File: config.mk
export PLATFORM = asap7
export DESIGN_NAME = fp_mult_arbiter
export DESIGN_NICKNAME = d
export VERILOG_FILES = /design/src/rtl/accel_pkg.sv /design/src/rtl/fp_mult_arbiter_rr_arbiter.sv /design/src/rtl/fp_mult_arbiter.sv
export SDC_FILE = /design/constraint.sdc
export NUM_CORES = 1
export LEC_CHECK = 0
export ABC_AREA = 1
export BUFFER_PORTS_ARGS = -buffer_cell BUFx3_ASAP7_75t_R
export CAP_MARGIN = 20
export CORE_MARGIN = 1.5
export CORE_UTILIZATION = 46
export CORNER = BC
export CTS_BUF_LIST = BUFx16f_ASAP7_75t_R
export CTS_CLUSTER_DIAMETER = 5
export CTS_CLUSTER_SIZE = 28
export DETAILED_ROUTE_END_ITERATION = 16
export GPL_ROUTABILITY_DRIVEN = 0
export GPL_TIMING_DRIVEN = 0
export HOLD_SLACK_MARGIN = 3.0
export PLACE_DENSITY = 0.83
export SLEW_MARGIN = 20
export SYNTH_ARGS = -nofsm -noshare
export SYNTH_HDL_FRONTEND = slang
export SYNTH_SLANG_ARGS = --single-unit
File: constraint.sdc
# times in ps, capacitances in fF
create_clock -name clk -period 317 [get_ports clk]
set_clock_uncertainty 20 [all_clocks]
set_input_delay 15.85 -clock clk [delete_from_list [all_inputs] [get_ports clk]]
set_output_delay 15.85 -clock clk [all_outputs]
set_load 1 [all_outputs]
File: src/rtl/accel_pkg.sv
`default_nettype none
// ============================================================================
//  Module      : accel_pkg
//  Description : Shared constants and types for the accelerator datapath:
//                IEEE-754 single-precision constants, the fp_mult latency
//                default and the in-flight tag record used by resource
//                arbiters.
//  Revision    : 1.0 - initial release
// ============================================================================
package accel_pkg;

    localparam logic [31:0] FP_ONE          = 32'h3F80_0000;
    localparam logic [31:0] FP_HALF         = 32'h3F00_0000;
    localparam int          DEFAULT_MUL_LAT = 3;

    // Tag ID field is sized for the largest supported requester count (8),
    // so one tag type serves every arbiter instance.
    localparam int          TAG_ID_W        = 3;

    typedef struct packed {
        logic                valid;
        logic [TAG_ID_W-1:0] id;
    } tag_t;

endpackage
`default_nettype wire

File: src/rtl/fp_mult_arbiter_rr_arbiter.sv
`default_nettype none
// ============================================================================
//  Module      : rr_arbiter
//  Description : Combinational round-robin arbiter. Searches i_req starting
//                at index i_ptr, wrapping modulo N; the first set bit wins.
//  Ports       : i_req   - request vector
//                i_ptr   - search start index (0..N-1)
//                o_grant - one-hot grant (all zero when no request)
//                o_idx   - encoded index of the winner
//                o_any   - at least one request granted
//  Revision    : 1.0 - initial release
// ============================================================================
module rr_arbiter #(
    parameter  int N  = 4,
    localparam int IW = $clog2(N)
) (
    input  logic [N-1:0]  i_req,
    input  logic [IW-1:0] i_ptr,
    output logic [N-1:0]  o_grant,
    output logic [IW-1:0] o_idx,
    output logic          o_any
);

    int            w_j;
    logic [IW-1:0] w_pos;

    always_comb begin
        o_grant = '0;
        o_idx   = '0;
        o_any   = 1'b0;
        w_j     = 0;
        w_pos   = '0;
        for (int k = 0; k < N; k++) begin
            // ptr + k is below 2N, so a single subtraction wraps it
            w_j = int'(i_ptr) + k;
            if (w_j >= N) begin
                w_j = w_j - N;
            end
            w_pos = IW'(w_j);
            if (!o_any && i_req[w_pos]) begin
                o_any          = 1'b1;
                o_grant[w_pos] = 1'b1;
                o_idx          = w_pos;
            end
        end
    end

endmodule
`default_nettype wire

File: src/rtl/fp_mult_arbiter.sv
`default_nettype none
// ============================================================================
//  Module      : fp_mult_arbiter
//  Description : Shares one free-running, fixed-latency fp_mult between
//                N_REQ requesters. Round-robin issue of at most one operation
//                per cycle; a requester-ID pipe of depth MUL_LAT routes each
//                product back to its owner as a one-cycle strobe.
//  Ports       : clk, reset (sync, active-low), clk_en (gates issue only),
//                quiesce (blocks new grants), req_valid/req_a/req_b (packed
//                per requester), req_ready (one-hot grant), resp_valid
//                (one-hot result strobe), resp_data, mul_a/mul_b/mul_q (to
//                the shared multiplier), idle.
//  Revision    : 1.0 - initial release
// ============================================================================
module fp_mult_arbiter
    import accel_pkg::*;
#(
    parameter int N_REQ   = 4,
    parameter int MUL_LAT = DEFAULT_MUL_LAT
) (
    input  logic                clk,
    input  logic                reset,
    input  logic                clk_en,
    input  logic                quiesce,
    input  logic [N_REQ-1:0]    req_valid,
    input  logic [N_REQ*32-1:0] req_a,
    input  logic [N_REQ*32-1:0] req_b,
    output logic [N_REQ-1:0]    req_ready,
    output logic [N_REQ-1:0]    resp_valid,
    output logic [31:0]         resp_data,
    output logic [31:0]         mul_a,
    output logic [31:0]         mul_b,
    input  logic [31:0]         mul_q,
    output logic                idle
);

    localparam int ID_W = $clog2(N_REQ);

    logic [ID_W-1:0]  r_rr_ptr;
    tag_t             r_tag [MUL_LAT];

    logic             w_issue_en;
    logic [N_REQ-1:0] w_req_gated;
    logic [N_REQ-1:0] w_grant;
    logic [ID_W-1:0]  w_win_id;
    logic             w_grant_any;
    logic             w_any_inflight;
    tag_t             w_tag_in;
    tag_t             w_tail;

    // Reset is folded into the enable so no grant is shown while in reset.
    assign w_issue_en  = clk_en && !quiesce && reset;
    assign w_req_gated = req_valid & {N_REQ{w_issue_en}};

    rr_arbiter #(
        .N (N_REQ)
    ) u_rr_arbiter (
        .i_req   (w_req_gated),
        .i_ptr   (r_rr_ptr),
        .o_grant (w_grant),
        .o_idx   (w_win_id),
        .o_any   (w_grant_any)
    );

    assign req_ready = w_grant;

    // The multiplier samples operands at the grant edge; idle cycles feed 0.
    assign mul_a = w_grant_any ? req_a[int'(w_win_id)*32 +: 32] : 32'h0;
    assign mul_b = w_grant_any ? req_b[int'(w_win_id)*32 +: 32] : 32'h0;

    always_ff @(posedge clk) begin
        if (!reset) begin
            r_rr_ptr <= '0;
        end else if (w_grant_any) begin
            r_rr_ptr <= (int'(w_win_id) == N_REQ - 1) ? '0 : w_win_id + 1'b1;
        end
    end

    assign w_tag_in.valid = w_grant_any;
    assign w_tag_in.id    = TAG_ID_W'(w_win_id);

    // The multiplier is free-running, so the tag pipe shifts every cycle
    // regardless of clk_en; in-flight results always drain.
    always_ff @(posedge clk) begin
        if (!reset) begin
            for (int s = 0; s < MUL_LAT; s++) begin
                r_tag[s] <= '0;
            end
        end else begin
            r_tag[0] <= w_tag_in;
            for (int s = 1; s < MUL_LAT; s++) begin
                r_tag[s] <= r_tag[s-1];
            end
        end
    end

    assign w_tail = r_tag[MUL_LAT-1];

    always_comb begin
        w_any_inflight = 1'b0;
        for (int s = 0; s < MUL_LAT; s++) begin
            w_any_inflight = w_any_inflight | r_tag[s].valid;
        end
    end

    // Strobe is suppressed while reset is held so a flushed operation never
    // reaches its requester.
    always_comb begin
        resp_valid = '0;
        for (int i = 0; i < N_REQ; i++) begin
            resp_valid[i] = w_tail.valid && reset && (w_tail.id == TAG_ID_W'(i));
        end
    end

    assign resp_data = mul_q;
    assign idle      = (!w_any_inflight || !reset) && !w_grant_any;

endmodule
`default_nettype wire

Word-level counts from Yosys, hierarchy flattened
Memories as Yosys holds them, arrays and structs flattened.
Index checks and enable logic that the tools add are counted.
{ "word_totals": {"ff_bits": 2, "latch_bits": 0, "ram_bits": 12, "romBits": 0, "in_bits": 296, "out_inout_bits": 105, "elab_cells": 101, "mem_count": 1} }
{ "classes": {"n_addsub": 8, "n_mul": 0, "div": 0, "n_lt_le_gt_ge": 12, "eq_ne": 4, "n_shift": 2, "n_mux": 40, "n_bitwise": 9, "reduce_logical": 24} }
{ "memory_table": {"columns": ["memory", "words", "word_bits", "read_ports", "rd_clocked_by_memory_dff", "wr", "line", "rtl"], "rows": [
  ["r_tag", 3, 4, 3, 0, 3, "fp_mult_arbiter.sv:40", "tag_t r_tag [MUL_LAT];"]
]} }
{ "op_table": {"columns": ["operator", "count"], "rows": [
  ["128-bit by 8-bit variable part select with 32-bit output", 2],
  ["32-bit 2-to-1 mux", 2],
  ["4-bit 2-to-1 mux", 7],
  ["2-bit 2-to-1 mux", 9],
  ["1-bit logical AND", 15],
  ["1-bit 2-to-1 mux", 14],
  ["2-bit by 3-bit less-than comparator with 1-bit output, second input constant", 4],
  ["4-bit bitwise OR", 3],
  ["3-bit >= comparator, second input constant", 3],
  ["1-bit binary-select mux with 2-bit select", 4],
  ["1-bit demux with 2-bit select", 4],
  ["2-bit by 1-bit >= comparator with 1-bit output, second input constant", 4],
  ["2-bit by 1-bit subtractor with 2-bit output, second input constant", 4],
  ["1-bit logical NOT", 7],
  ["2-bit by 2-bit adder with 3-bit output, second input constant", 2],
  ["3-bit by 2-bit == test with 1-bit output, second input constant", 2],
  ["1-bit bitwise OR", 5],
  ["4-bit bitwise AND", 1],
  ["2-bit by 1-bit adder with 3-bit output, second input constant", 1],
  ["3-bit by 1-bit == test with 1-bit output, second input constant", 1],
  ["2-bit by 3-bit >= comparator with 1-bit output, second input constant", 1],
  ["3-bit logical NOT", 1],
  ["2-bit by 1-bit adder with 2-bit output, second input constant", 1],
  ["2-bit by 1-bit == test with 1-bit output, second input constant", 1],
  ["1-bit logical OR", 1]
]} }

Depth between registers and ports, before layout
Gate-level depths: netlist of the first run.
{ "logic_depth": {"depth_word": 18, "mapped_depth": 16} }

Cells and area by module
A second synthesis of the first run with hierarchy kept.
{ "unflattened": {"cells_unflattened": 846, "hier_area_um2": 76.662} }
{ "modules_own_cells": {"columns": ["module", "instances", "cells_each", "area_per_inst_um2", "seq_area_each_um2"], "rows": [
  ["fp_mult_arbiter", 1, 767, 67.957, 3.208],
  ["rr_arbiter", 1, 79, 8.704, 0.000]
]} }

Least setup slack after synthesis of the first run
Ideal clock, no wire load.
{ "synth_path": {"kind": "register to output", "from": "reg r_rr_ptr[0]", "to": "out mul_a[12]", "arrival_time_ps": 254.9, "setup_slack_ps": 26.2, "path_stages_with_launch": 17, "path_cell_list": "DFFHQNx1 > BUFx6f > INVx2 > BUFx4f > AOI21x1 > NOR2x1 > NOR2x2 > INVx2 > NAND2x2 > NOR2x1 > NAND2x1 > NAND2x2 > INVx2 > BUFx6f > BUFx5 > OAI21x1 > AOI21x1"} }
{ "synth_via": {"elab_chain_cells": 16, "word_cells_on_any_way": 39} }
{ "synth_rtl": {"columns": ["element", "line", "rtl"], "rows": [
  ["start, declared", "fp_mult_arbiter.sv:39", "logic [ID_W-1:0] r_rr_ptr;"],
  ["start signal, assigned", "fp_mult_arbiter.sv:75", "r_rr_ptr <= (int'(w_win_id) == N_REQ - 1) ? '0 : w_win_id + 1'b1;"],
  ["parallel branches: the longest is 15 deep, another holds 2-bit by 1-bit adder with 3-bit output", null, null],
  ["32-bit 2-to-1 mux (*)", "fp_mult_arbiter.sv:68", "assign mul_a = w_grant_any ? req_a[int'(w_win_id)*32 +: 32] : 32'h0;"],
  ["end, declared", "fp_mult_arbiter.sv:31", "output logic [31:0] mul_a,"]
]} }
Mark *: on every way between the ends. The select of a mux whose other input is x is not followed.

Worst setup path after layout of the first run
{ "layout_path": {"from": "reg r_rr_ptr[0]", "to": "out mul_a[1]"} }
Same word-level chain as after synthesis.

==> results.toml, run 1 <==
[outcome]
status = "finished with violations"
failed_checks = "setup timing"

[timing]
fmax_mhz = 3080
setup_viol = 63
grt_setup_unrepaired = "true"
hold_viol = 0
tightestPinTransition_ps = 57.9
final_max_slew_viol_count = 0
timing.slew.headroom_pct = 81.9
period_needed_ps = 325
finalCritPeriodShare_pct = 103
layout_setup_ws_ps = -8.08

[floorplan]
core_um2 = 171
die_h_um = 16.2
start_util_pct = 46.9
row_count = 48
die_w_um = 16.2
ioPinCount = 401
die-area_um2 = 262

[synthesis]
synthFlopType = "DFFHQNx1"
synth_top_area_share_pct = 30.6
ys_types = 24
syn-num-nets = 1205
synth_cells = 909
syn_avg_cell_area_um2 = 0.0881
synth_area_leaders = "AOI21x1 31%, OAI21x1 20%, NOR2x1 16%"
ys_seq_area_share_pct = 4.01
yosysWarningCount = 2
yosysTopAreaCell = "AOI21x1"
syn_area_um2 = 80.1
synth_seq_cells = 11
async_reset_ff_share_pct = 0

[critical_path]
crit_path_max_incr_delay_ps = 37
critical_path.startpoint_type = "flip-flop"
criticalPathCategory = "reg2out"
rrSetupSlack_ps = 40
worst-path-max-fanout = 10
required_ps = 281
ff2ff_path_depth = 16
regToRegStartpoint = "r_rr_ptr[0]"
cp.arrival_ps = 289
worstPathCellList = "BUFx6f, XOR2x2, INVx3, AOI21x1, NOR2x1, INVx1, NOR2x1, OAI21x1, BUFx6f, BUFx6f, NOR2x1, OAI21x1, AOI21x1, BUFx3"
r2r-end = "r_rr_ptr[1]"
endpoint_kind = "output pin"
cp_slowest_cell = "DFFHQNx1"

[routing]
drc = 0
avgRoutedWirePerCell_um = 2.10
wl_um = 2950
drtPass1Iterations = 4
ant_nets = 0
vias = 8625
wl_m3_um = 1220
drt-initial-drc-count = 101
wl_m2_um = 914
viasPerCell = 6.14
dr_wl_m4_um = 513

[clocking]
clk_pin_slew_worst_paths_ps = 6
tritoncts = "built"
cts_root_buf = "BUFx16f"
cts.sinks = 11
htreeDepth = 1
cts_buffers = 3
clockBufferDepth = 2
clkLatencyLatePin_ps = 27

[cells_and_area]
most-common-layout-cells = "397 x BUFx3, 272 x INVx1, 210 x AOI21x1, 142 x NOR2x1, 139 x OAI21x1"
nNetsFinal = 1605
area_delta_synth_final_pct = 53.3
final_common_cell = "BUFx3"
drive_gt1_share_pct = 39.4
ff_latch_area_um2 = 3.21
diodes = 0
num-fill-cells = 980
final_area_um2 = 123
multi_input_area_um2 = 56.9

[grt]
grt_use_total_pct = 13.1
grt_pass1_wl_um = 4400
grt-ovfl-total = 0
grt_max_degree = 11
grt_pass1_vias = 8448

[min_path]
holdCritPathClass = "in2reg"
hold_depth = 3
min_from = "reset"
holdPathEnd = "r_rr_ptr[0]"

[placement]
dpl_cell_area_um2 = 115
dp_hpwl_um = 2490
io_buffer_count = 367

[flow_run]
drv_cap = 0
## worst max-delay path: cells and delay by family, from the launching register on
family / cells / cell delay, ps
AND/OR/NAND/NOR: 3 / 38
XOR/XNOR: 1 / 32
AO/OA/AOI/OAI: 4 / 49
flip-flops: 1 / 37
buffers and inverters: 6 / 97
## Yosys cell counts, types with 3 or more instances
cell type  number
AND2x2          4
AND4x1          5
AOI21x1       210
BUFx2          77
BUFx3          12
BUFx5           3
BUFx6f          6
DFFHQNx1       11
INVx1         271
INVx2           4
NAND2x1         8
NAND2x2         3
NOR2x1        142
NOR2x2          3
OAI21x1       139
## state kept, by name (all words and copies together), names as in the netlist
| signal | cells |
|---|---|
| r_tag | 9 |
| r_rr_ptr | 2 |
## metal layers
metal | part of all wire, % | global-route usage, %
M2 | 31 | 26.4
M3 | 41 | 23.4
M4 | 17 | 7.66
M5 | 10 | 7.04
M6 | 0 | 0
M7 | 0 | 0
## per-stage QoR
step | hold slack, ps | TNS, ps | setup slack (ps) | utilization (%) | instances
finish | 9.97 | -312 | -8.08 | 71.8 | 1404
detailed placement | 13.3 | -639 | -16.8 | 67.3 | 1372
CTS | 9.40 | -239 | -5.93 | 70.7 | 1395
global placement | 13.0 | -533 | -15.4 | 67.3 | 1372
floorplan | 12.8 | 0 | 26.2 | - | 909
global route | 10.1 | -935 | -18.0 | 71.8 | 1404
## area by class of cell
cell class | count | area share (%)
Inverter | 275 | 9.89
Multi-Input combinational cell | 524 | 46.4
Timing Repair Buffer | 397 | 28.9
Buffer | 97 | 9.13
Sequential cell | 11 | 2.61
Tap cell | 96 | 2.28
Clock inverter | 1 | 0.0357
Clock buffer | 3 | 0.784
## worst max path at each step
stage,from,end,cells past startpoint
6_report,r_rr_ptr[0],mul_a[1],14
3_5_place_dp,r_rr_ptr[0],mul_b[11],16
5_1_grt,r_rr_ptr[0],mul_a[1],14
3_3_place_gp,r_rr_ptr[0],mul_b[11],16
4_1_cts,r_rr_ptr[0],mul_a[31],17
2_1_floorplan,r_rr_ptr[0],mul_a[12],16
## repair_timing
item / CTS / global route
endpoints found under the hold margin: 7 / 0
setup endpoints to repair: 67 / 65
cloned: 2 / 5
resized for setup: 106 / 36
pin swaps: 7 / 3
hold buffers: 1 / 0
setup buffers: 18 / 4
## cell families after synthesis
group | count (synthesis) | synth area share [%]
XOR/XNOR | 1 | 0.200
AND/OR/NAND/NOR | 170 | 19.3
flip-flops | 11 | 4.01
buffers and inverters | 374 | 25.1
AO/OA/AOI/OAI | 353 | 51.4
Power of run 1 is left out: the tool's default activity adds up to more than one toggle a clock period on the data nets, which glitch-free logic cannot reach.
==> run 2: changes to the inputs <==
CORE_MARGIN = unset   (was 1.5)
==> results.toml, run 2 (synthesized netlist as in run 1, its figures left out) <==
[timing]
timing.slew.headroom_pct = 82.3
tightestPinTransition_ps = 56.7
hold_viol = 0
setup_viol = 64
period_needed_ps = 325
final_max_slew_viol_count = 0
finalCritPeriodShare_pct = 103
grt_setup_unrepaired = "true"
timing.hold.ws_ps = 10.8
fmax_mhz = 3070
layout_setup_ws_ps = -8.36

[placement]
dp_worst_setup_slack_ps = -15.7
dp_hpwl_um = 2290
placed_cells = 1372
io_buffer_count = 367

[cells_and_area]
final_cells = 1402
nNetsFinal = 1603
largest_reg_flops = 9
area_delta_synth_final_pct = 52.7
final_common_cell = "BUFx3"
top_register = "r_tag"
drive_gt1_share_pct = 39.3
top_regs = "r_tag: 9 flops, r_rr_ptr: 2 flops"
most-common-layout-cells = "397 x BUFx3, 272 x INVx1, 210 x AOI21x1, 142 x NOR2x1, 139 x OAI21x1"
diodes = 0

[routing]
drtPass1Iterations = 4
drt-initial-drc-count = 66
drc = 0
vias = 8518
viasPerCell = 6.08
ant_nets = 0
wl_um = 2730
avgRoutedWirePerCell_um = 1.95

[floorplan]
die_w_um = 15.2
start_util_pct = 47.1
die-area_um2 = 231
core_um2 = 170
die_h_um = 15.2
ioPinCount = 401
row_count = 48

[critical_path]
required_ps = 281
cp.arrival_ps = 290
endpoint_kind = "output pin"
criticalPathCategory = "reg2out"
worst-path-max-fanout = 6
critical_path.startpoint_type = "flip-flop"

[clocking]
clkLatencyLatePin_ps = 26
cts_root_buf = "BUFx16f"
clk_pin_slew_worst_paths_ps = 6
htreeDepth = 1
cts.sinks = 11
cts_buffers = 3
clockBufferDepth = 2
tritoncts = "built"

[min_path]
holdCritPathClass = "in2reg"

[outcome]
failed_checks = "setup timing"
status = "finished with violations"

[grt]
grt_pass1_wl_um = 4200
grt_max_degree = 11
grt_pass1_vias = 8642
grt-ovfl-total = 0
grt_use_total_pct = 14.1

[flow_run]
drv_cap = 0
[run 2: per-layer routing]
layer / vias to the layer above / track usage (%) / wire, um
M4: 192 / 7.11 / 507
M6: 0 / 0 / 0
M7: - / 0 / 0
M2: 4129 / 28.3 / 811
M3: 680 / 27.6 / 1180
M5: 0 / 6.09 / 233
M1: 3517 / - / -
[run 2: what timing repair did]
item                                    4_1_cts  5_1_grt
hold endpoints to repair                      7        0
cloned                                        7        0
resized for setup                           109        9
pin swaps                                     9        4
hold buffers                                  1        0
setup buffers                                18        2
endpoints found under the setup margin       67       66
[run 2: final cells by class]
class,count,area (um2)
inverters,275,12.1
multi-input cells,524,56.8
flip-flops and latches,11,3.21
repair buffers,395,35.4
well taps,96,2.80
fillers,925,47.8
clock buffers,3,0.962
clock inverters,1,0.0437
plain buffers,97,10.9
[run 2: worst paths after layout]
kind                                  start     endpoint  slack [ps]  cells past startpoint
worst max-delay path            r_rr_ptr[0]    mul_b[12]          -8                     16
worst max register to register  r_rr_ptr[0]  r_rr_ptr[1]          43                     15
worst min register to register  r_tag[0][1]  r_tag[0][5]          14                      1
worst min-delay path                  reset  r_rr_ptr[0]          11                      3
[run 2: critical path: stages, from the launching register on]
cell	delay, ps
DFFHQNx1	36
BUFx6f	17
INVx4	6
BUFx6f	13
AOI21x1	9
BUFx3	16
OAI21x1	15
AND2x2	21
NOR2x1	12
NAND2x1	14
NAND2x2	14
INVx3	14
BUFx12f	17
BUFx12f	15
OAI21x1	9
AOI21x1	12
BUFx3	16
[run 2: metrics by stage]
stage	utilization, %	setup TNS [ps]	area (um2)
after floorplan	-	0	80.1
after global placement	67.6	-539	115
after detailed placement	67.6	-666	115
after CTS	71.5	-250	122
after global routing	71.9	-1018	122
final	71.9	-293	122
Power of run 2 is left out for the same reason.
